The PDK used here is IHP SG13G2 with a modified .lib file: the timing, capacitance and power values were changed, while the .lef, .gds and wire RC files are unchanged. All results below are for the modified .lib, and differ from what the original PDK gives.

### src/rtl/me_pkg.sv
// Shared widths, partition counts and state type for the integer-pel SAD minimum selector.
package me_pkg;

  localparam int unsigned SAD_W16x16 = 16;
  localparam int unsigned SAD_W16x32 = 17;
  localparam int unsigned SAD_W32x16 = 17;
  localparam int unsigned SAD_W32x32 = 18;
  localparam int unsigned MVX_W      = 6;
  localparam int unsigned MVY_W      = 8;
  localparam int unsigned MV_W       = 14;

  localparam int unsigned N_16x16 = 4;
  localparam int unsigned N_16x32 = 2;
  localparam int unsigned N_32x16 = 2;
  localparam int unsigned N_32x32 = 1;
  localparam int unsigned N_PART  = N_16x16 + N_16x32 + N_32x16 + N_32x32;

  typedef enum logic {IDLE, SEARCH} state_e;

  // Partition order: 16x16 lanes, then 16x32, then 32x16, then 32x32.
  function automatic int unsigned part_sad_w(input int unsigned idx);
    if (idx < N_16x16) return SAD_W16x16;
    else if (idx < N_16x16 + N_16x32) return SAD_W16x32;
    else if (idx < N_16x16 + N_16x32 + N_32x16) return SAD_W32x16;
    else return SAD_W32x32;
  endfunction

endpackage

### src/rtl/sad_min_cell.sv
// Running minimum SAD/MV for one partition. With SAD_MV_COST_EN defined the
// comparison uses a saturated SAD + LAMBDA*|mv| cost while the raw SAD is reported.
module sad_min_cell
  import me_pkg::*;
#(
  parameter int unsigned SAD_W = 16
`ifdef SAD_MV_COST_EN
  ,
  parameter int unsigned LAMBDA = 4
`endif
) (
  input  logic             i_clk,
  input  logic             i_rst_n,
  input  logic             i_clear,
  input  logic             i_valid,
  input  logic [SAD_W-1:0] i_sad,
  input  logic [MV_W-1:0]  i_mv,
  output logic [SAD_W-1:0] o_best_sad,
  output logic [MV_W-1:0]  o_best_mv
);

  localparam logic [SAD_W-1:0] SadMax = '1;

  logic [SAD_W-1:0] r_best_sad;
  logic [MV_W-1:0]  r_best_mv;
  logic             w_win;

`ifdef SAD_MV_COST_EN
  logic [SAD_W-1:0]        r_best_cost;
  logic [SAD_W-1:0]        w_cost;
  logic signed [31:0]      w_sx;
  logic signed [31:0]      w_sy;
  logic [31:0]             w_mag;
  logic [31:0]             w_cost_wide;

  always_comb begin
    w_sx        = {{(32-MVX_W){i_mv[MVX_W-1]}}, i_mv[MVX_W-1:0]};
    w_sy        = {{(32-MVY_W){i_mv[MV_W-1]}}, i_mv[MV_W-1:MVX_W]};
    w_mag       = 32'((w_sx < 0) ? -w_sx : w_sx) + 32'((w_sy < 0) ? -w_sy : w_sy);
    w_cost_wide = {{(32-SAD_W){1'b0}}, i_sad} + LAMBDA * w_mag;
    w_cost      = (w_cost_wide > 32'(SadMax)) ? SadMax : w_cost_wide[SAD_W-1:0];
    w_win       = (w_cost < r_best_cost);
  end

  always_ff @(posedge i_clk or negedge i_rst_n) begin
    if (!i_rst_n) begin
      r_best_cost <= SadMax;
    end else if (i_clear) begin
      r_best_cost <= SadMax;
    end else if (i_valid && w_win) begin
      r_best_cost <= w_cost;
    end
  end
`else
  assign w_win = (i_sad < r_best_sad);
`endif

  // Strict less-than keeps the earliest point on ties.
  always_ff @(posedge i_clk or negedge i_rst_n) begin
    if (!i_rst_n) begin
      r_best_sad <= SadMax;
      r_best_mv  <= '0;
    end else if (i_clear) begin
      r_best_sad <= SadMax;
    end else if (i_valid && w_win) begin
      r_best_sad <= i_sad;
      r_best_mv  <= i_mv;
    end
  end

  assign o_best_sad = r_best_sad;
  assign o_best_mv  = r_best_mv;

endmodule

### src/rtl/sad_best_mv_selector.sv
// Tracks the best SAD/MV of the nine large partitions over one search and pulses
// result_valid when done. Optional MV-cost comparison via SAD_MV_COST_EN.
module sad_best_mv_selector
  import me_pkg::*;
#(
  parameter int unsigned COL_CENTER = 16,
  parameter int unsigned ROW_CENTER = 64,
  parameter int unsigned LAMBDA     = 4
) (
  input  logic        i_clk,
  input  logic        i_rst_n,
  input  logic        i_search_start,
  input  logic        i_sad_valid,
  input  logic        i_sad_last,
  input  logic [4:0]  i_search_column_count,
  input  logic [6:0]  i_search_row_count,
  input  logic [63:0] i_sad16x16,
  input  logic [33:0] i_sad16x32,
  input  logic [33:0] i_sad32x16,
  input  logic [17:0] i_sad32x32,
  output logic        o_busy,
  output logic        o_result_valid,
  output logic [63:0] o_best_sad16x16,
  output logic [33:0] o_best_sad16x32,
  output logic [33:0] o_best_sad32x16,
  output logic [17:0] o_best_sad32x32,
  output logic [55:0] o_best_mv16x16,
  output logic [27:0] o_best_mv16x32,
  output logic [27:0] o_best_mv32x16,
  output logic [13:0] o_best_mv32x32
);

  state_e           r_state;
  state_e           w_state_next;
  logic             r_result_valid;
  logic             w_result_valid_next;
  logic             w_clear;
  logic             w_update;
  logic             w_busy;
  logic [MVX_W-1:0] w_mvx;
  logic [MVY_W-1:0] w_mvy;
  logic [MV_W-1:0]  w_mv;

  always_ff @(posedge i_clk or negedge i_rst_n) begin
    if (!i_rst_n) begin
      r_state <= IDLE;
    end else begin
      r_state <= w_state_next;
    end
  end

  always_comb begin
    w_state_next = r_state;
    unique case (r_state)
      IDLE:   if (i_search_start) w_state_next = SEARCH;
      SEARCH: begin
        if (i_search_start) w_state_next = SEARCH;
        else if (i_sad_valid && i_sad_last) w_state_next = IDLE;
      end
      default: w_state_next = IDLE;
    endcase
  end

  // A start in the same cycle as a point discards that point.
  always_comb begin
    w_busy              = (r_state == SEARCH);
    w_clear             = i_search_start;
    w_update            = (r_state == SEARCH) && i_sad_valid && !i_search_start;
    w_result_valid_next = w_update && i_sad_last;
  end

  always_ff @(posedge i_clk or negedge i_rst_n) begin
    if (!i_rst_n) begin
      r_result_valid <= 1'b0;
    end else begin
      r_result_valid <= w_result_valid_next;
    end
  end

  assign o_busy         = w_busy;
  assign o_result_valid = r_result_valid;

  // Wrapping subtraction at field width gives the two's complement MV directly.
  assign w_mvx = {1'b0, i_search_column_count} - MVX_W'(COL_CENTER);
  assign w_mvy = {1'b0, i_search_row_count} - MVY_W'(ROW_CENTER);
  assign w_mv  = {w_mvy, w_mvx};

`ifndef SAD_MV_COST_EN
  logic w_unused_lambda;
  assign w_unused_lambda = (LAMBDA != 0);
`endif

  genvar g;
  for (g = 0; g < N_PART; g++) begin : g_cell
    localparam int unsigned SadW = part_sad_w(g);

    logic [SadW-1:0] w_sad;
    logic [SadW-1:0] w_best_sad;
    logic [MV_W-1:0] w_best_mv;

    if (g < N_16x16) begin : g_16x16
      assign w_sad = i_sad16x16[g*SAD_W16x16 +: SAD_W16x16];
      assign o_best_sad16x16[g*SAD_W16x16 +: SAD_W16x16] = w_best_sad;
      assign o_best_mv16x16[g*MV_W +: MV_W] = w_best_mv;
    end else if (g < N_16x16 + N_16x32) begin : g_16x32
      localparam int unsigned Lane = g - N_16x16;
      assign w_sad = i_sad16x32[Lane*SAD_W16x32 +: SAD_W16x32];
      assign o_best_sad16x32[Lane*SAD_W16x32 +: SAD_W16x32] = w_best_sad;
      assign o_best_mv16x32[Lane*MV_W +: MV_W] = w_best_mv;
    end else if (g < N_16x16 + N_16x32 + N_32x16) begin : g_32x16
      localparam int unsigned Lane = g - N_16x16 - N_16x32;
      assign w_sad = i_sad32x16[Lane*SAD_W32x16 +: SAD_W32x16];
      assign o_best_sad32x16[Lane*SAD_W32x16 +: SAD_W32x16] = w_best_sad;
      assign o_best_mv32x16[Lane*MV_W +: MV_W] = w_best_mv;
    end else begin : g_32x32
      assign w_sad           = i_sad32x32;
      assign o_best_sad32x32 = w_best_sad;
      assign o_best_mv32x32  = w_best_mv;
    end

    sad_min_cell #(
      .SAD_W  (SadW)
`ifdef SAD_MV_COST_EN
      ,
      .LAMBDA (LAMBDA)
`endif
    ) u_cell (
      .i_clk      (i_clk),
      .i_rst_n    (i_rst_n),
      .i_clear    (w_clear),
      .i_valid    (w_update),
      .i_sad      (w_sad),
      .i_mv       (w_mv),
      .o_best_sad (w_best_sad),
      .o_best_mv  (w_best_mv)
    );
  end

endmodule

### config.mk
export PLATFORM = ihp-sg13g2
export DESIGN_NAME = sad_best_mv_selector
export DESIGN_NICKNAME = d
export VERILOG_FILES = /design/src/rtl/me_pkg.sv /design/src/rtl/sad_min_cell.sv /design/src/rtl/sad_best_mv_selector.sv
export SDC_FILE = /design/constraint.sdc
export NUM_CORES = 1
export LEC_CHECK = 0
export BUFFER_PORTS_ARGS = -buffer_cell sg13g2_buf_4
export CAP_MARGIN = 20
export CORE_ASPECT_RATIO = 1.1
export CORE_UTILIZATION = 42
export DETAILED_ROUTE_END_ITERATION = 7
export LIB_FILES = /design/modified/sg13g2_stdcell_typ_1p20V_25C.lib
export PLACE_DENSITY_LB_ADDON = 0.1
export SYNTH_ARGS = -nofsm -noshare
export SYNTH_HDL_FRONTEND = slang
export SYNTH_SLANG_ARGS = --single-unit
### constraint.sdc
create_clock -name i_clk -period 2.8 [get_ports i_clk]
set_clock_uncertainty 0.2 [all_clocks]
set_input_delay 0.84 -clock i_clk [delete_from_list [all_inputs] [get_ports i_clk]]
set_output_delay 0.84 -clock i_clk [all_outputs]
set_load 0.02 [all_outputs]
### ihp-sg13g2_excerpts/config.mk
# Excerpt of ihp-sg13g2/config.mk
# A value set with ?= is a default, which the design's own settings replace.
export DONT_USE_CELLS += \
sg13g2_lgcp_1 \
sg13g2_sighold \
sg13g2_slgcp_1 \
sg13g2_dfrbp_2
export CORE_MARGIN ?= 17.5
export PLACE_DENSITY ?= 0.65
export MIN_ROUTING_LAYER    ?= Metal2
export MAX_ROUTING_LAYER    ?= Metal5
### ihp-sg13g2_excerpts/tech.lef
# Excerpt of ihp-sg13g2/lef/sg13g2_tech.lef
LAYER Metal1
  TYPE ROUTING ;
  DIRECTION HORIZONTAL ;
  PITCH 0.42 ;
  WIDTH 0.16 ;
END Metal1
LAYER Metal2
  TYPE ROUTING ;
  DIRECTION VERTICAL ;
  PITCH 0.48 ;
  WIDTH 0.20 ;
END Metal2
LAYER Metal3
  TYPE ROUTING ;
  DIRECTION HORIZONTAL ;
  PITCH 0.42 ;
  WIDTH 0.20 ;
END Metal3
LAYER Metal4
  TYPE ROUTING ;
  DIRECTION VERTICAL ;
  PITCH 0.48 ;
  WIDTH 0.20 ;
END Metal4
LAYER Metal5
  TYPE ROUTING ;
  DIRECTION HORIZONTAL ;
  PITCH 0.42 ;
  WIDTH 0.20 ;
END Metal5
# Excerpt of ihp-sg13g2/lef/sg13g2_stdcell.lef
SITE CoreSite
  CLASS CORE ;
  SIZE 0.48 BY 3.78 ;
END CoreSite
### ihp-sg13g2_excerpts/setRC.tcl
# Excerpt of ihp-sg13g2/setRC.tcl
# kohm/um and pF/um, for estimates until the routed wires are extracted.
set_layer_rc -layer Metal2 -resistance 2.53519E-03 -capacitance 1.69121E-04
set_layer_rc -layer Metal3 -resistance 1.54329E-03 -capacitance 1.82832E-04
set_layer_rc -layer Metal4 -resistance 6.31424E-04 -capacitance 1.66454E-04
set_layer_rc -layer Metal5 -resistance 6.84051E-04 -capacitance 8.57431E-05
set_wire_rc -signal -resistance 2.07259E-03 -capacitance 1.73072E-04
set_wire_rc -clock -resistance 2.48603E-03 -capacitance 1.44812E-04
### ihp-sg13g2_excerpts/modified/cells.lib
/* modified .lib (not the original values) */
/* Excerpt of the modified library that the flow read. Cells: for some kinds of gate, the type with
   the most instances after synthesis of the first run. Some cells of the worst setup path after
   synthesis of the first run are included. Delay tables are given for some arcs of that path, cut
   to the rows and columns near its slews and loads. Of an arc's conditions, only those that set its
   delay on the path are kept. Further tables are examples, with their first few index points only.
   Everything else is left out. */
/* /design/modified/sg13g2_stdcell_typ_1p20V_25C.lib (modified) */
library (sg13g2_stdcell_typ_1p20V_25C) {
  delay_model : table_lookup;
  capacitive_load_unit (1,pf);
  leakage_power_unit : "1pW";
  time_unit : "1ns";
  voltage_unit : "1V";
  nom_voltage : 1.2;
  power_lut_template (POWER_7x7ds1) {
    variable_1 : input_transition_time;
    variable_2 : total_output_net_capacitance;
  }
  lu_table_template (TIMING_DELAY_7x7ds1) {
    variable_1 : input_net_transition;
    variable_2 : total_output_net_capacitance;
  }
  power_lut_template (passive_POWER_7x1ds1) {
    variable_1 : input_transition_time;
  }
  cell (sg13g2_a21oi_1) {
    area : 9.072;
    cell_leakage_power : 89.2921;
    pin (Y) {
      direction : "output";
      function : "!((A1*A2)+B1)";
    }
    pin (A1) {
      direction : "input";
      capacitance : 0.00343587;
      rise_capacitance : 0.00340395;
      fall_capacitance : 0.00346779;
    }
    pin (A2) {
      direction : "input";
      capacitance : 0.00347642;
      rise_capacitance : 0.00352923;
      fall_capacitance : 0.0034236;
    }
    pin (B1) {
      direction : "input";
      capacitance : 0.00328125;
      rise_capacitance : 0.00336163;
      fall_capacitance : 0.00320088;
    }
  }
  cell (sg13g2_a21oi_2) {
    area : 14.5152;
    pin (Y) {
      direction : "output";
      function : "!((A1*A2)+B1)";
      timing () {
        related_pin : "A2";
        timing_sense : negative_unate;
        timing_type : combinational;
        cell_rise (TIMING_DELAY_7x7ds1) {
          index_1 ("0.0186, 0.0966, 0.174");
          index_2 ("0.001, 0.0468");
          values ( \
            "0.0535452, 0.195009", \
            "0.082476, 0.229799", \
            "0.0992619, 0.259026" \
          );
        }
      }
    }
    pin (A1) {
      direction : "input";
      capacitance : 0.00662687;
      rise_capacitance : 0.00656425;
      fall_capacitance : 0.00668947;
    }
    pin (A2) {
      direction : "input";
      capacitance : 0.00693152;
      rise_capacitance : 0.00703535;
      fall_capacitance : 0.00682769;
    }
    pin (B1) {
      direction : "input";
      capacitance : 0.00642973;
      rise_capacitance : 0.00659108;
      fall_capacitance : 0.00626836;
    }
  }
  cell (sg13g2_and2_1) {
    area : 9.072;
    cell_leakage_power : 103.208;
    pin (X) {
      direction : "output";
      function : "(A*B)";
      timing () {
        related_pin : "A";
        timing_sense : positive_unate;
        timing_type : combinational;
        cell_rise (TIMING_DELAY_7x7ds1) {
          index_1 ("0.0186, 0.0966");
          index_2 ("0.001, 0.0234");
          values ( \
            "0.0424304, 0.0864525", \
            "0.0630318, 0.107677" \
          );
        }
      }
    }
    pin (A) {
      direction : "input";
      capacitance : 0.00254256;
      rise_capacitance : 0.00254437;
      fall_capacitance : 0.00254074;
    }
    pin (B) {
      direction : "input";
      capacitance : 0.00253612;
      rise_capacitance : 0.0025895;
      fall_capacitance : 0.00248274;
    }
  }
  cell (sg13g2_buf_1) {
    area : 7.2576;
    cell_leakage_power : 150.031;
    pin (X) {
      direction : "output";
      function : "A";
    }
    pin (A) {
      direction : "input";
      capacitance : 0.00212759;
      rise_capacitance : 0.00215517;
      fall_capacitance : 0.00210001;
    }
  }
  cell (sg13g2_buf_16) {
    area : 45.36;
    pin (X) {
      direction : "output";
      function : "A";
      timing () {
        related_pin : "A";
        timing_sense : positive_unate;
        timing_type : combinational;
        cell_rise (TIMING_DELAY_7x7ds1) {
          index_1 ("0.0186, 0.0966");
          index_2 ("0.001, 0.3744");
          values ( \
            "0.0548502, 0.127343", \
            "0.0917378, 0.1654" \
          );
        }
      }
    }
    pin (A) {
      direction : "input";
      capacitance : 0.0160269;
      rise_capacitance : 0.0162957;
      fall_capacitance : 0.0157582;
    }
  }
  cell (sg13g2_dfrbpq_1) {
    area : 48.9888;
    cell_leakage_power : 673.881;
    pin (Q) {
      direction : "output";
      function : "IQ";
      timing () {
        related_pin : "CLK";
        timing_sense : non_unate;
        timing_type : rising_edge;
        cell_rise (TIMING_DELAY_7x7ds1) {
          index_1 ("0.0186, 0.0966, 0.174");
          index_2 ("0.001, 0.0234, 0.039");
          values ( \
            "0.139118, 0.197185, 0.235736", \
            "0.172556, 0.231135, 0.269789", \
            "0.195401, 0.253873, 0.292517" \
          );
        }
      }
    }
    pin (CLK) {
      direction : "input";
      capacitance : 0.00268659;
      rise_capacitance : 0.00288027;
      fall_capacitance : 0.00246063;
      internal_power () {
        rise_power (passive_POWER_7x1ds1) {
          index_1 ("0.0186, 0.0966");
          values ( \
            "0.0199947, 0.0192955" \
          );
        }
      }
    }
    pin (D) {
      direction : "input";
      capacitance : 0.00137703;
      rise_capacitance : 0.00136724;
      fall_capacitance : 0.00138683;
    }
    pin (RESET_B) {
      direction : "input";
      capacitance : 0.00493406;
      rise_capacitance : 0.00494369;
      fall_capacitance : 0.00492603;
    }
    ff (IQ,IQN) {
      clear : "RESET_B'";
      clocked_on : "CLK";
      next_state : "D";
    }
  }
  cell (sg13g2_inv_1) {
    area : 5.4432;
    cell_leakage_power : 93.2447;
    pin (Y) {
      direction : "output";
      function : "!(A)";
      timing () {
        related_pin : "A";
        timing_sense : negative_unate;
        timing_type : combinational;
        cell_rise (TIMING_DELAY_7x7ds1) {
          index_1 ("0.0186, 0.0966, 0.174");
          index_2 ("0.001, 0.0234");
          values ( \
            "0.0236494, 0.0976314", \
            "0.0458084, 0.146486", \
            "0.0568782, 0.185185" \
          );
        }
      }
    }
    pin (A) {
      direction : "input";
      capacitance : 0.0030395;
      rise_capacitance : 0.00309435;
      fall_capacitance : 0.00298465;
    }
  }
  cell (sg13g2_mux2_1) {
    area : 18.144;
    cell_leakage_power : 280.826;
    pin (X) {
      direction : "output";
      function : "(!S*A0)+(S*A1)";
      timing () {
        related_pin : "S";
        timing_sense : negative_unate;
        timing_type : combinational;
        when : "(A0 * !A1)";
        cell_fall (TIMING_DELAY_7x7ds1) {
          index_1 ("0.0186, 0.0966, 0.174");
          index_2 ("0.001, 0.0234");
          values ( \
            "0.156626, 0.231293", \
            "0.194351, 0.268937", \
            "0.218391, 0.292843" \
          );
        }
      }
      internal_power () {
        related_pin : "S";
        rise_power (POWER_7x7ds1) {
          index_1 ("0.0186, 0.0966, 0.174");
          index_2 ("0.001, 0.0234");
          values ( \
            "0.0107106, 0.0111597", \
            "0.0106028, 0.0110291", \
            "0.010566, 0.0109088" \
          );
        }
      }
    }
    pin (A0) {
      direction : "input";
      capacitance : 0.00278055;
      rise_capacitance : 0.00282301;
      fall_capacitance : 0.00273808;
    }
    pin (A1) {
      direction : "input";
      capacitance : 0.00288461;
      rise_capacitance : 0.0029269;
      fall_capacitance : 0.00284232;
    }
    pin (S) {
      direction : "input";
      capacitance : 0.00505031;
      rise_capacitance : 0.00509659;
      fall_capacitance : 0.00500403;
    }
  }
  cell (sg13g2_nand2_1) {
    area : 7.2576;
    cell_leakage_power : 61.7467;
    pin (Y) {
      direction : "output";
      function : "!(A*B)";
    }
    pin (A) {
      direction : "input";
      capacitance : 0.00320338;
      rise_capacitance : 0.00324968;
      fall_capacitance : 0.00315708;
    }
    pin (B) {
      direction : "input";
      capacitance : 0.00330571;
      rise_capacitance : 0.00343659;
      fall_capacitance : 0.00317482;
    }
  }
  cell (sg13g2_nand3_1) {
    area : 9.072;
    pin (Y) {
      direction : "output";
      function : "!(A*B*C)";
      timing () {
        related_pin : "C";
        timing_sense : negative_unate;
        timing_type : combinational;
        cell_fall (TIMING_DELAY_7x7ds1) {
          index_1 ("0.0186, 0.0966");
          index_2 ("0.001, 0.0234, 0.039");
          values ( \
            "0.0668668, 0.22524, 0.333968", \
            "0.0969847, 0.261803, 0.371113" \
          );
        }
      }
    }
    pin (A) {
      direction : "input";
      capacitance : 0.00319654;
      rise_capacitance : 0.00323647;
      fall_capacitance : 0.00315662;
    }
    pin (B) {
      direction : "input";
      capacitance : 0.00334053;
      rise_capacitance : 0.00345755;
      fall_capacitance : 0.00322352;
    }
    pin (C) {
      direction : "input";
      capacitance : 0.00330688;
      rise_capacitance : 0.00344128;
      fall_capacitance : 0.00317248;
    }
  }
  cell (sg13g2_nor2_1) {
    area : 7.2576;
    cell_leakage_power : 92.0451;
    pin (Y) {
      direction : "output";
      function : "!(A+B)";
      timing () {
        related_pin : "B";
        timing_sense : negative_unate;
        timing_type : combinational;
        cell_fall (TIMING_DELAY_7x7ds1) {
          index_1 ("0.174, 0.3294, 0.6408");
          index_2 ("0.001, 0.0234");
          values ( \
            "0.051271, 0.144908", \
            "0.064737, 0.193225", \
            "0.0820843, 0.263938" \
          );
        }
      }
    }
    pin (A) {
      direction : "input";
      capacitance : 0.00410492;
      rise_capacitance : 0.00406644;
      fall_capacitance : 0.00414339;
    }
    pin (B) {
      direction : "input";
      capacitance : 0.00394073;
      rise_capacitance : 0.00404024;
      fall_capacitance : 0.00384121;
    }
  }
  cell (sg13g2_o21ai_1) {
    area : 9.072;
    cell_leakage_power : 169.698;
    pin (Y) {
      direction : "output";
      function : "!((A1+A2)*B1)";
      timing () {
        related_pin : "B1";
        timing_sense : negative_unate;
        timing_type : combinational;
        when : "(!A1 * A2)";
        cell_fall (TIMING_DELAY_7x7ds1) {
          index_1 ("0.0966, 0.174, 0.3294");
          index_2 ("0.001, 0.0234");
          values ( \
            "0.0590165, 0.189641", \
            "0.07171, 0.228457", \
            "0.0879503, 0.288312" \
          );
        }
      }
      internal_power () {
        related_pin : "B1";
        rise_power (POWER_7x7ds1) {
          index_1 ("0.0186, 0.0966, 0.174");
          index_2 ("0.001, 0.0234");
          values ( \
            "0.00307253, 0.00400427", \
            "0.00279428, 0.00357606", \
            "0.00306329, 0.00331361" \
          );
        }
      }
    }
    pin (A1) {
      direction : "input";
      capacitance : 0.00364127;
      rise_capacitance : 0.00374131;
      fall_capacitance : 0.00354123;
    }
    pin (A2) {
      direction : "input";
      capacitance : 0.00360785;
      rise_capacitance : 0.00380974;
      fall_capacitance : 0.00340595;
    }
    pin (B1) {
      direction : "input";
      capacitance : 0.0034664;
      rise_capacitance : 0.00356359;
      fall_capacitance : 0.00336921;
    }
  }
  cell (sg13g2_or2_1) {
    area : 9.072;
    cell_leakage_power : 126.385;
    pin (X) {
      direction : "output";
      function : "(A+B)";
      timing () {
        related_pin : "B";
        timing_sense : positive_unate;
        timing_type : combinational;
        cell_fall (TIMING_DELAY_7x7ds1) {
          index_1 ("0.0186, 0.0966, 0.174");
          index_2 ("0.001, 0.0234");
          values ( \
            "0.0645122, 0.113096", \
            "0.0884827, 0.137716", \
            "0.105484, 0.155853" \
          );
        }
      }
    }
    pin (A) {
      direction : "input";
      capacitance : 0.002765;
      rise_capacitance : 0.00275442;
      fall_capacitance : 0.00277557;
    }
    pin (B) {
      direction : "input";
      capacitance : 0.00257277;
      rise_capacitance : 0.00263084;
      fall_capacitance : 0.0025147;
    }
  }
  cell (sg13g2_xnor2_1) {
    area : 14.5152;
    cell_leakage_power : 225.93;
    pin (Y) {
      direction : "output";
      function : "!(A^B)";
      timing () {
        related_pin : "A";
        timing_sense : non_unate;
        timing_type : combinational;
        cell_rise (TIMING_DELAY_7x7ds1) {
          index_1 ("0.0186, 0.0966, 0.174");
          index_2 ("0.001, 0.0234");
          values ( \
            "0.0478686, 0.164045", \
            "0.0721053, 0.192353", \
            "0.0871615, 0.216803" \
          );
        }
      }
    }
    pin (A) {
      direction : "input";
      capacitance : 0.00601532;
      rise_capacitance : 0.00605083;
      fall_capacitance : 0.0059798;
    }
    pin (B) {
      direction : "input";
      capacitance : 0.00544449;
      rise_capacitance : 0.00546728;
      fall_capacitance : 0.0054217;
    }
  }
}
The following results are with the modified .lib, not the original.
* The excerpt's cells in the synthesized netlist of the first run *
cells by type
  cell type         number  area (µm²)
  dfrbpq_1          260     12737.1
  inv_1             244     1328.1
  mux2_1            164     2975.6
  nor2_1            162     1175.7
  o21ai_1           160     1451.5
  nand2_1           87      631.4
  buf_1             47      341.1
  a21oi_1           44      399.2
  nand3_1           42      381.0
  or2_1             23      208.7
  xnor2_1           16      232.2
  and2_1            16      145.2
  a21oi_2           3       43.5
  buf_16            2       90.7
  other types (21)  257     3348.5
  total             1527    25489.6

* Worst setup path after synthesis of the first run, arc by arc *
OpenSTA, ideal clock, no wires.

launch
  path type = input-to-reg
  arrival at the input port = 0.8400 ns

arcs
  cell type  pins     edge in and out  input transition (ns)  fanout  output load (pF)  arc delay (ns)  arrival at the output (ns)
  or2_1      B -> X   fall -> fall     0.0000                 1       0.0033            0.0639          0.9039
  a221oi_1   B1 -> Y  fall -> rise     0.0218                 3       0.0117            0.2017          1.1056
  nor2_1     B -> Y   rise -> fall     0.2232                 2       0.0067            0.0820          1.1876
  a22oi_1    A2 -> Y  fall -> rise     0.0598                 1       0.0034            0.0963          1.2840
  nand3_1    C -> Y   rise -> fall     0.0913                 2       0.0072            0.1405          1.4245
  o21ai_1    A2 -> Y  fall -> rise     0.1054                 1       0.0036            0.1256          1.5501
  o21ai_1    B1 -> Y  rise -> fall     0.0966                 1       0.0068            0.0930          1.6431
  a21oi_2    A2 -> Y  fall -> rise     0.0820                 1       0.0082            0.1000          1.7431
  buf_8      A -> X   rise -> rise     0.0719                 10      0.0733            0.1081          1.8512
  buf_16     A -> X   rise -> rise     0.0501                 10      0.0510            0.0795          1.9307
  mux2_1     S -> X   rise -> fall     0.0274                 1       0.0014            0.1622          2.0929

at the end point
  arrival = 2.0929 ns
  data required time = 2.4901 ns
  slack = 0.3972 ns

The following results are with the modified .lib, not the original.
==> impl_results.md, run 1 <==
- Number of buffers inserted by port buffering: 444
- Placement-stage cell area: 0.0320 mm2
- Cell chosen for the clock root: sg13g2_buf_8
- RSZ-0062 raised after global routing: false
- Share of total power consumed by net switching: approximately 16%
- TritonCTS clock tree: done
- Syn. warnings: 1
- Average routed wire per standard cell: about 32 um
- Cell type with the highest occurrence count on the critical path: sg13g2_a221oi_1
- Post-synthesis sequential area ratio: 50.0%
- Metal3 Wirelength: 31.2 mm
- Worst Tran Pin Value: 0.403 ns
- Post-route cell area: around 0.034 mm2
- Outcome: finished, final reports clean
- Flops & latches, synth: 260
- Detailed Routing Iterations Pass 1: 4
- Max frequency: 0.398 GHz
- Cell depth of the worst min-delay path: 2
- Clock Pin Slew Worst Setup and Hold Paths: 0.02 ns
- Full die area: 0.0792 mm2
- Number of inserted diodes: 0
- Filler instances: ~3200
- Critical Path Sink Type: register
- Leakage power total: 2020 nW
- Number of global-route vias before repair: 12600
- Initial standard-cell utilization of the core: 43.0%
- Last weighted congestion value of the routability-driven placer: 0.576
- Crit path required time: 2.78 ns
- Number of cells traversed by the worst register-to-register path: 10
- Switching power of the nets: 0.00285 W
- Pwr per Cell Area: 524 mW/mm2
- Total length of routed Metal4 wires: approximately 1.3 mm
- Reg-to-reg endpoint: g_cell[0].u_cell.o_best_sad[15]$_DFFE_PN1P_
- Vias post-DR: 12200
- Setup Crit Path Kind: input port to register
- Top post-synthesis cells by area: sg13g2_dfrbpq_1 (50%), sg13g2_mux2_1 (12%), sg13g2_o21ai_1 (5.7%)
- Post-route clock period utilization: about nine tenths
- Mapped Cells: approximately 1500
- Sum of negative setup slack: 0 ns
- Leading cell types in the layout, fill and taps excluded: sg13g2_buf_4 (449), sg13g2_dfrbpq_1 (260), sg13g2_inv_1 (244), sg13g2_mux2_1 (164), sg13g2_nor2_1 (162)
- Total congestion overflow after global routing: 0
- Final Slew Violations: 0
- Commonest non-fill, non-tap cell in the layout: sg13g2_buf_4
- Finished Core Util: 57.3%
- Post-layout nets: 2233
- Hold Path End: g_cell[3].u_cell.o_best_mv[3]$_DFFE_PN0P_
- Internal power consumption: 0.0150 W
- Total of cells resized after clock tree synthesis: 0
- Clock network power share: 21.5%
- Wire length on Metal2: 33.0 mm
- Proportion of layout cells with a drive suffix above 1: about a quarter
- Total area of multi-input combinational cells: 0.0101 mm2
- Setup crit start kind: input port
- Worst relative slew slack: 83.9%
- Number of endpoints failing setup at the final stage: 0
- Largest buffer count on any clock path: 3
- Post-synthesis cell type with the largest combined area: sg13g2_dfrbpq_1
- R2R setup slack: about 0.73 ns
- Number of buffers inserted by post-CTS setup repair: 0
- Critical-path maximum fanout: 8
- Largest net degree at the start of global routing: 9
- Combinational group share of total power: 17.1%
- Hold Vio Cnt, Final: 0
- Post-route minimum period: approximately 2.5 ns
- Min-delay src: g_cell[3].u_cell.o_best_mv[3]$_DFFE_PN0P_
- Count of nets left with antenna violations after detail routing: 0
- Clock sink count: 260
- First-iteration detailed-routing DRC count: 640
- Clock buffers created by TritonCTS: 42
- Max Cap Violations: 0
- Via density: 5.87
- Number of max-fanout violations in the final report: 0
- Worst path cell trace: buf_4 -> inv_1 -> a221oi_1 -> o21ai_1 -> a21o_1 -> a21oi_1 -> a221oi_1 -> o21ai_1 -> a221oi_1 -> buf_8 -> buf_1 -> mux2_1
- Number of buffers added to fix hold violations after cts: 0
- Placeable core region: 0.0593 mm2
- H-tree levels: 3
- Standard-cell rows: 67
- Final Power: 0.0178 W
- Die Y: ~290 um
- Antenna violations before repair: 0
- Width of the die: 270 um
- Total routing resource utilization after global routing: a little over a tenth
- CP peak stage delay: 0.25 ns
- Post-synthesis net count: 1694
- Post-Syn Area: ~0.025 mm2
- IR Drop Worst-Case VDD: 0.00732 V
- Clock latency at the later pin of the worst-skew pair: 0.29 ns
- Global-route wire length before repair: 96.5 mm
- Yosys top cell area share: 50.0%
- Data arrival, critical path: 2.49 ns
- Drc violations: 0
- # IOs: roughly 450
- Sequential share of power: 61.4%
- Worst hold path class: register to register
- Area used by sequential logic in the layout: 0.0127 mm2
- Total wirelength of the detailed-routed design: 65.6 mm
- RR Startpoint: g_cell[0].u_cell.o_best_sad[8]$_DFFE_PN1P_
- Layout overhead on the synthesized area: 33.4%
- Unique cell type count in the Yosys netlist: 35
- Tapcells inserted: 0
- Detailed placement HPWL: 53.9 mm
- Per-instance average area after synthesis: 16.7 um2
- Critical-path cell with the highest stage delay: sg13g2_a221oi_1
-- power by group through the flow --
stage,clock network (W),registers (W),logic [W]
6_report,0.00383,0.0109,0.00304
5_1_grt,0.00400,0.0110,0.00325
4_1_cts,0.00385,0.0110,0.00307
3_5_place_dp,0,0.0110,0.00306
3_3_place_gp,0,0.0110,0.00304
2_1_floorplan,0,0.0111,0.00136
-- worst max-delay path by stage --
stage	from	to	slack, ns	cells after the start
after global placement	i_sad16x16[8]	g_cell[0].u_cell.o_best_sad[15]$_DFFE_PN1P_	0.07	11
after detailed placement	i_sad16x16[18]	g_cell[1].u_cell.o_best_sad[6]$_DFFE_PN1P_	-0.03	12
final	i_sad16x16[18]	g_cell[1].u_cell.o_best_sad[6]$_DFFE_PN1P_	0.29	12
after floorplan	i_sad16x16[8]	g_cell[0].u_cell.o_best_mv[12]$_DFFE_PN0P_	0.40	11
after global routing	i_sad16x16[18]	g_cell[1].u_cell.o_best_sad[6]$_DFFE_PN1P_	0.10	12
after CTS	i_sad16x16[18]	g_cell[1].u_cell.o_best_sad[6]$_DFFE_PN1P_	0.29	12
-- cell usage after synthesis (all sizes together) --
master	number
nor2	164
o21ai	160
inv	251
xor2	15
mux2	172
a22oi	23
dfrbpq	260
and2	16
a21oi	47
nand4	25
a221oi	24
or3	1
a21o	30
nand3b	5
nand2	87
buf	94
nand3	42
nor2b	2
and3	7
nor3	33
nand2b	21
or2	23
xnor2	16
or4	1
nor4	8
-- through the flow --
stage | hold WS (ns) | std cells | setup WS (ns)
after floorplan | 0.0626 | 1527 | 0.397
after global placement | 0.0700 | 2022 | 0.0729
after detailed placement | 0.0736 | 2022 | -0.0252
after CTS | 0.0797 | 2072 | 0.288
after global routing | 0.0926 | 2072 | 0.104
final | 0.0782 | 2072 | 0.289
-- per-layer routing --
layer / track usage [%] / vias up / part of all wire (%)
Metal5: 0 / - / 0
Metal4: 0.0817 / 0 / 2.0
Metal3: 18.1 / 191 / 48
Metal2: 25.1 / 5647 / 50
Metal1: - / 6329 / -
-- sequential cells by signal (all words and copies together) (netlist names) --
name / count
o_result_valid: 1
o_busy: 1
g_cell.u_cell.o_best_mv: 108
g_cell.u_cell.o_best_sad: 150
-- cell families (layout without fill, tap and decap cells) --
| group | after synthesis | in the layout | synth area share (%) |
|---|---|---|---|
| AND/OR/NAND/NOR | 435 | 435 | 14.3 |
| buffers and inverters | 345 | 890 | 10.4 |
| AO/OA/AOI/OAI | 284 | 284 | 11.3 |
| flip-flops | 260 | 260 | 50.0 |
| multiplexers | 172 | 172 | 12.3 |
| XOR/XNOR | 31 | 31 | 1.77 |
-- worst max-delay path: cells and delay by family --
kind,cells,cell delay (ns)
AOI/OAI and AO/OA,7,0.99
muxes,1,0.23
buffers and inverters,4,0.44
-- final cells by class --
type | count | share of cell area, %
multi-input cells | 922 | 29.7
clock buffers | 49 | 5.96
flip-flops and latches | 260 | 37.5
repair buffers | 589 | 22.8
clock inverters | 1 | 0.0320
inverters | 251 | 4.06
(Power assumes the default switching activity.)
==> run 2: changes to the inputs <==
==> constraint.sdc (replaced) <==
create_clock -name i_clk -period 3 [get_ports i_clk]
set_clock_uncertainty 0.2 [all_clocks]
set_input_delay 0.9 -clock i_clk [delete_from_list [all_inputs] [get_ports i_clk]]
set_output_delay 0.9 -clock i_clk [all_outputs]
set_load 0.02 [all_outputs]
The following results are with the modified .lib, not the original.
==> run 2 against run 1 <==
Clock power shrank 7.0%. Sequential cell count is the same. Combinational power shrank 7.2%. Final cell count shrank 0.34%. Global-route usage shrank 0.13 points. Hold slack is essentially flat. Worst setup slack gained 0.15 ns. Via count shrank 1.7%. Sequential share of layout area grew 0.21 points. Critical path depth shrank 2.
==> impl_results.md, run 2 (synthesized netlist as in run 1, its figures left out) <==
- Metal3 Wirelength: 30.7 mm (-1.8%)
- Worst path cell trace: buf_4 -> xnor2_1 -> nor3_1 -> a221oi_1 -> o21ai_1 -> nor2_1 -> o21ai_1 -> buf_1 -> a21o_1 -> o21ai_1
- Cell chosen for the clock root: sg13g2_buf_8
- Total routing resource utilization after global routing: 10.5% (-0.13 points)
- Full die area: 0.0792 mm2 (unchanged)
- Clock sink count: 260 (unchanged)
- Final Slew Violations: 0 (unchanged)
- # IOs: 445 (unchanged)
- Hold Vio Cnt, Final: 0 (unchanged)
- Final Power: 0.0166 W (-6.8%)
- Max Cap Violations: 0 (unchanged)
- Post-route minimum period: 2.56 ns
- TritonCTS clock tree: done
- Die Y: 293 um (unchanged)
- Worst Tran Pin Value: 0.416 ns (+0.0134 ns)
- IR Drop Worst-Case VDD: 0.0104 V (+42%)
- Count of nets left with antenna violations after detail routing: 0 (unchanged)
- Global-route wire length before repair: 95.7 mm (-0.90%)
- CP peak stage delay: 0.37 ns (+0.12 ns)
- Number of endpoints failing setup at the final stage: 0 (unchanged)
- Wire length on Metal2: 33.5 mm (+1.7%)
- Layout overhead on the synthesized area: 32.6%
- Clock buffers created by TritonCTS: 42 (unchanged)
- Average routed wire per standard cell: 31.6 um (about the same)
- Outcome: finished, final reports clean
- Total wirelength of the detailed-routed design: 65.3 mm (-0.36%)
- Total congestion overflow after global routing: 0 (unchanged)
- Detailed placement HPWL: 54.1 mm (+0.30%)
- Number of buffers inserted by post-CTS setup repair: 0 (unchanged)
- Tapcells inserted: 0 (unchanged)
- Cell type with the highest occurrence count on the critical path: sg13g2_o21ai_1
- Drc violations: 0 (unchanged)
- Number of buffers added to fix hold violations after cts: 0 (unchanged)
- Largest net degree at the start of global routing: 9 (unchanged)
- Initial standard-cell utilization of the core: 43.0% (unchanged)
- Number of global-route vias before repair: 12600 (-0.31%)
- Sum of negative setup slack: 0 ns (unchanged)
- Post-layout nets: 2226 (-0.31%)
- Leading cell types in the layout, fill and taps excluded: sg13g2_buf_4 (446), sg13g2_dfrbpq_1 (260), sg13g2_inv_1 (244), sg13g2_mux2_1 (164), sg13g2_nor2_1 (162)
- Clock Pin Slew Worst Setup and Hold Paths: 0.03 ns (about the same)
- Max reg flops: 150 (unchanged)
- Setup Crit Path Kind: input port to register
- Standard-cell rows: 67 (unchanged)
- Vias post-DR: 12000 (-1.7%)
- First-iteration detailed-routing DRC count: 586 (-8.4%)
- Via density: 5.79 (-1.3%)
- Worst path buffer plus inverter count: 2 (-2)
- Post-route clock period utilization: 85.4%
- RSZ-0062 raised after global routing: false
- Placeable core region: 0.0593 mm2 (unchanged)
- Critical-path maximum fanout: 8 (unchanged)
- Filler instances: 3163 (-1.2%)
- Last weighted congestion value of the routability-driven placer: 0.580 (+0.68%)
- Pwr per Cell Area: 491 mW/mm2 (-6.3%)
- Number of inserted diodes: 0 (unchanged)
- Proportion of layout cells with a drive suffix above 1: 26.0% (-0.44 points)
- Critical Path Sink Type: register
- Total length of routed Metal4 wires: 1.09 mm (-18%)
- Width of the die: 270 um (unchanged)
- Largest buffer count on any clock path: 3 (unchanged)
- Number of max-fanout violations in the final report: 0 (unchanged)
- Crit path required time: 2.97 ns (+0.19 ns)
- Total area of multi-input combinational cells: 0.0101 mm2 (unchanged)
- Worst hold path class: register to register
- Delay-heaviest family, CP: compound AO/OA/AOI/OAI gates
- Antenna violations before repair: 0 (unchanged)
- Data arrival, critical path: 2.54 ns (+0.05 ns)
- Commonest non-fill, non-tap cell in the layout: sg13g2_buf_4
- Setup crit start kind: input port
- Leakage power total: 2040 nW (+1.0%)
- H-tree levels: 3 (unchanged)
- Clock latency at the later pin of the worst-skew pair: 0.30 ns (about the same)
- Detailed Routing Iterations Pass 1: 4 (unchanged)
- Number of buffers inserted by port buffering: 444 (unchanged)
- Total of cells resized after clock tree synthesis: 0 (unchanged)
- Critical-path cell with the highest stage delay: sg13g2_o21ai_1
- Worst relative slew slack: 83.4% (-0.54 points)
- Max frequency: 0.390 GHz
- Area used by sequential logic in the layout: 0.0127 mm2 (unchanged)
run 2: stage by stage:
step	utilization (%)	setup WS [ns]	std cells	instance area, um2	hold slack (ns)
detailed placement	53.6	0.133	2015	31800	0.0726
CTS	57.0	0.430	2065	33800	0.0789
finish	57.0	0.437	2065	33800	0.0785
global placement	53.6	0.197	2015	31800	0.0683
global route	57.0	0.303	2065	33800	0.0879
floorplan	-	0.537	1527	25500	0.0626
run 2: area by class of cell:
cell class                      count  area share, %
Clock buffer                       49           5.99
Inverter                          251           4.08
Sequential cell                   260           37.7
Clock inverter                      1         0.0322
Timing Repair Buffer              582           22.3
Multi-Input combinational cell    922           29.9
run 2: per-layer routing:
metal,vias to the layer above,GRT usage [%],part of all wire [%]
Metal5,-,0,0
Metal4,0,0.103,1.7
Metal3,160,17.7,47
Metal2,5514,24.9,51
Metal1,6290,-,-
run 2: worst reg2reg max path, stage by stage, from the launching register on:
cell and delay (ns):
sg13g2_dfrbpq_1 0.19, sg13g2_xnor2_1 0.12, sg13g2_nor3_1 0.10, sg13g2_a221oi_1 0.06, sg13g2_o21ai_1 0.31, sg13g2_nor2_1 0.12
sg13g2_o21ai_1 0.37, sg13g2_buf_1 0.28, sg13g2_a21o_1 0.17, sg13g2_o21ai_1 0.06
run 2: worst paths after layout:
kind,from,to,slack (ns),cells past startpoint
setup / recovery,i_sad32x16[15],g_cell[6].u_cell.o_best_sad[12]$_DFFE_PN1P_,0.44,10
hold / removal,g_cell[3].u_cell.o_best_mv[11]$_DFFE_PN0P_,g_cell[3].u_cell.o_best_mv[11]$_DFFE_PN0P_,0.08,2
setup reg to reg,g_cell[6].u_cell.o_best_sad[15]$_DFFE_PN1P_,g_cell[6].u_cell.o_best_sad[12]$_DFFE_PN1P_,0.91,9
hold reg to reg,g_cell[3].u_cell.o_best_mv[11]$_DFFE_PN0P_,g_cell[3].u_cell.o_best_mv[11]$_DFFE_PN0P_,0.08,2
max in group asynchronous,i_rst_n,g_cell[1].u_cell.o_best_mv[7]$_DFFE_PN0P_,1.27,4
min in group asynchronous,i_rst_n,g_cell[6].u_cell.o_best_sad[7]$_DFFE_PN1P_,0.63,1
run 2: power by group:
| group | internal [W] | switching [W] |
|---|---|---|
| clock | 0.00252 | 0.00104 |
| combinational | 0.00153 | 0.00129 |
| sequential | 0.00991 | 0.000315 |
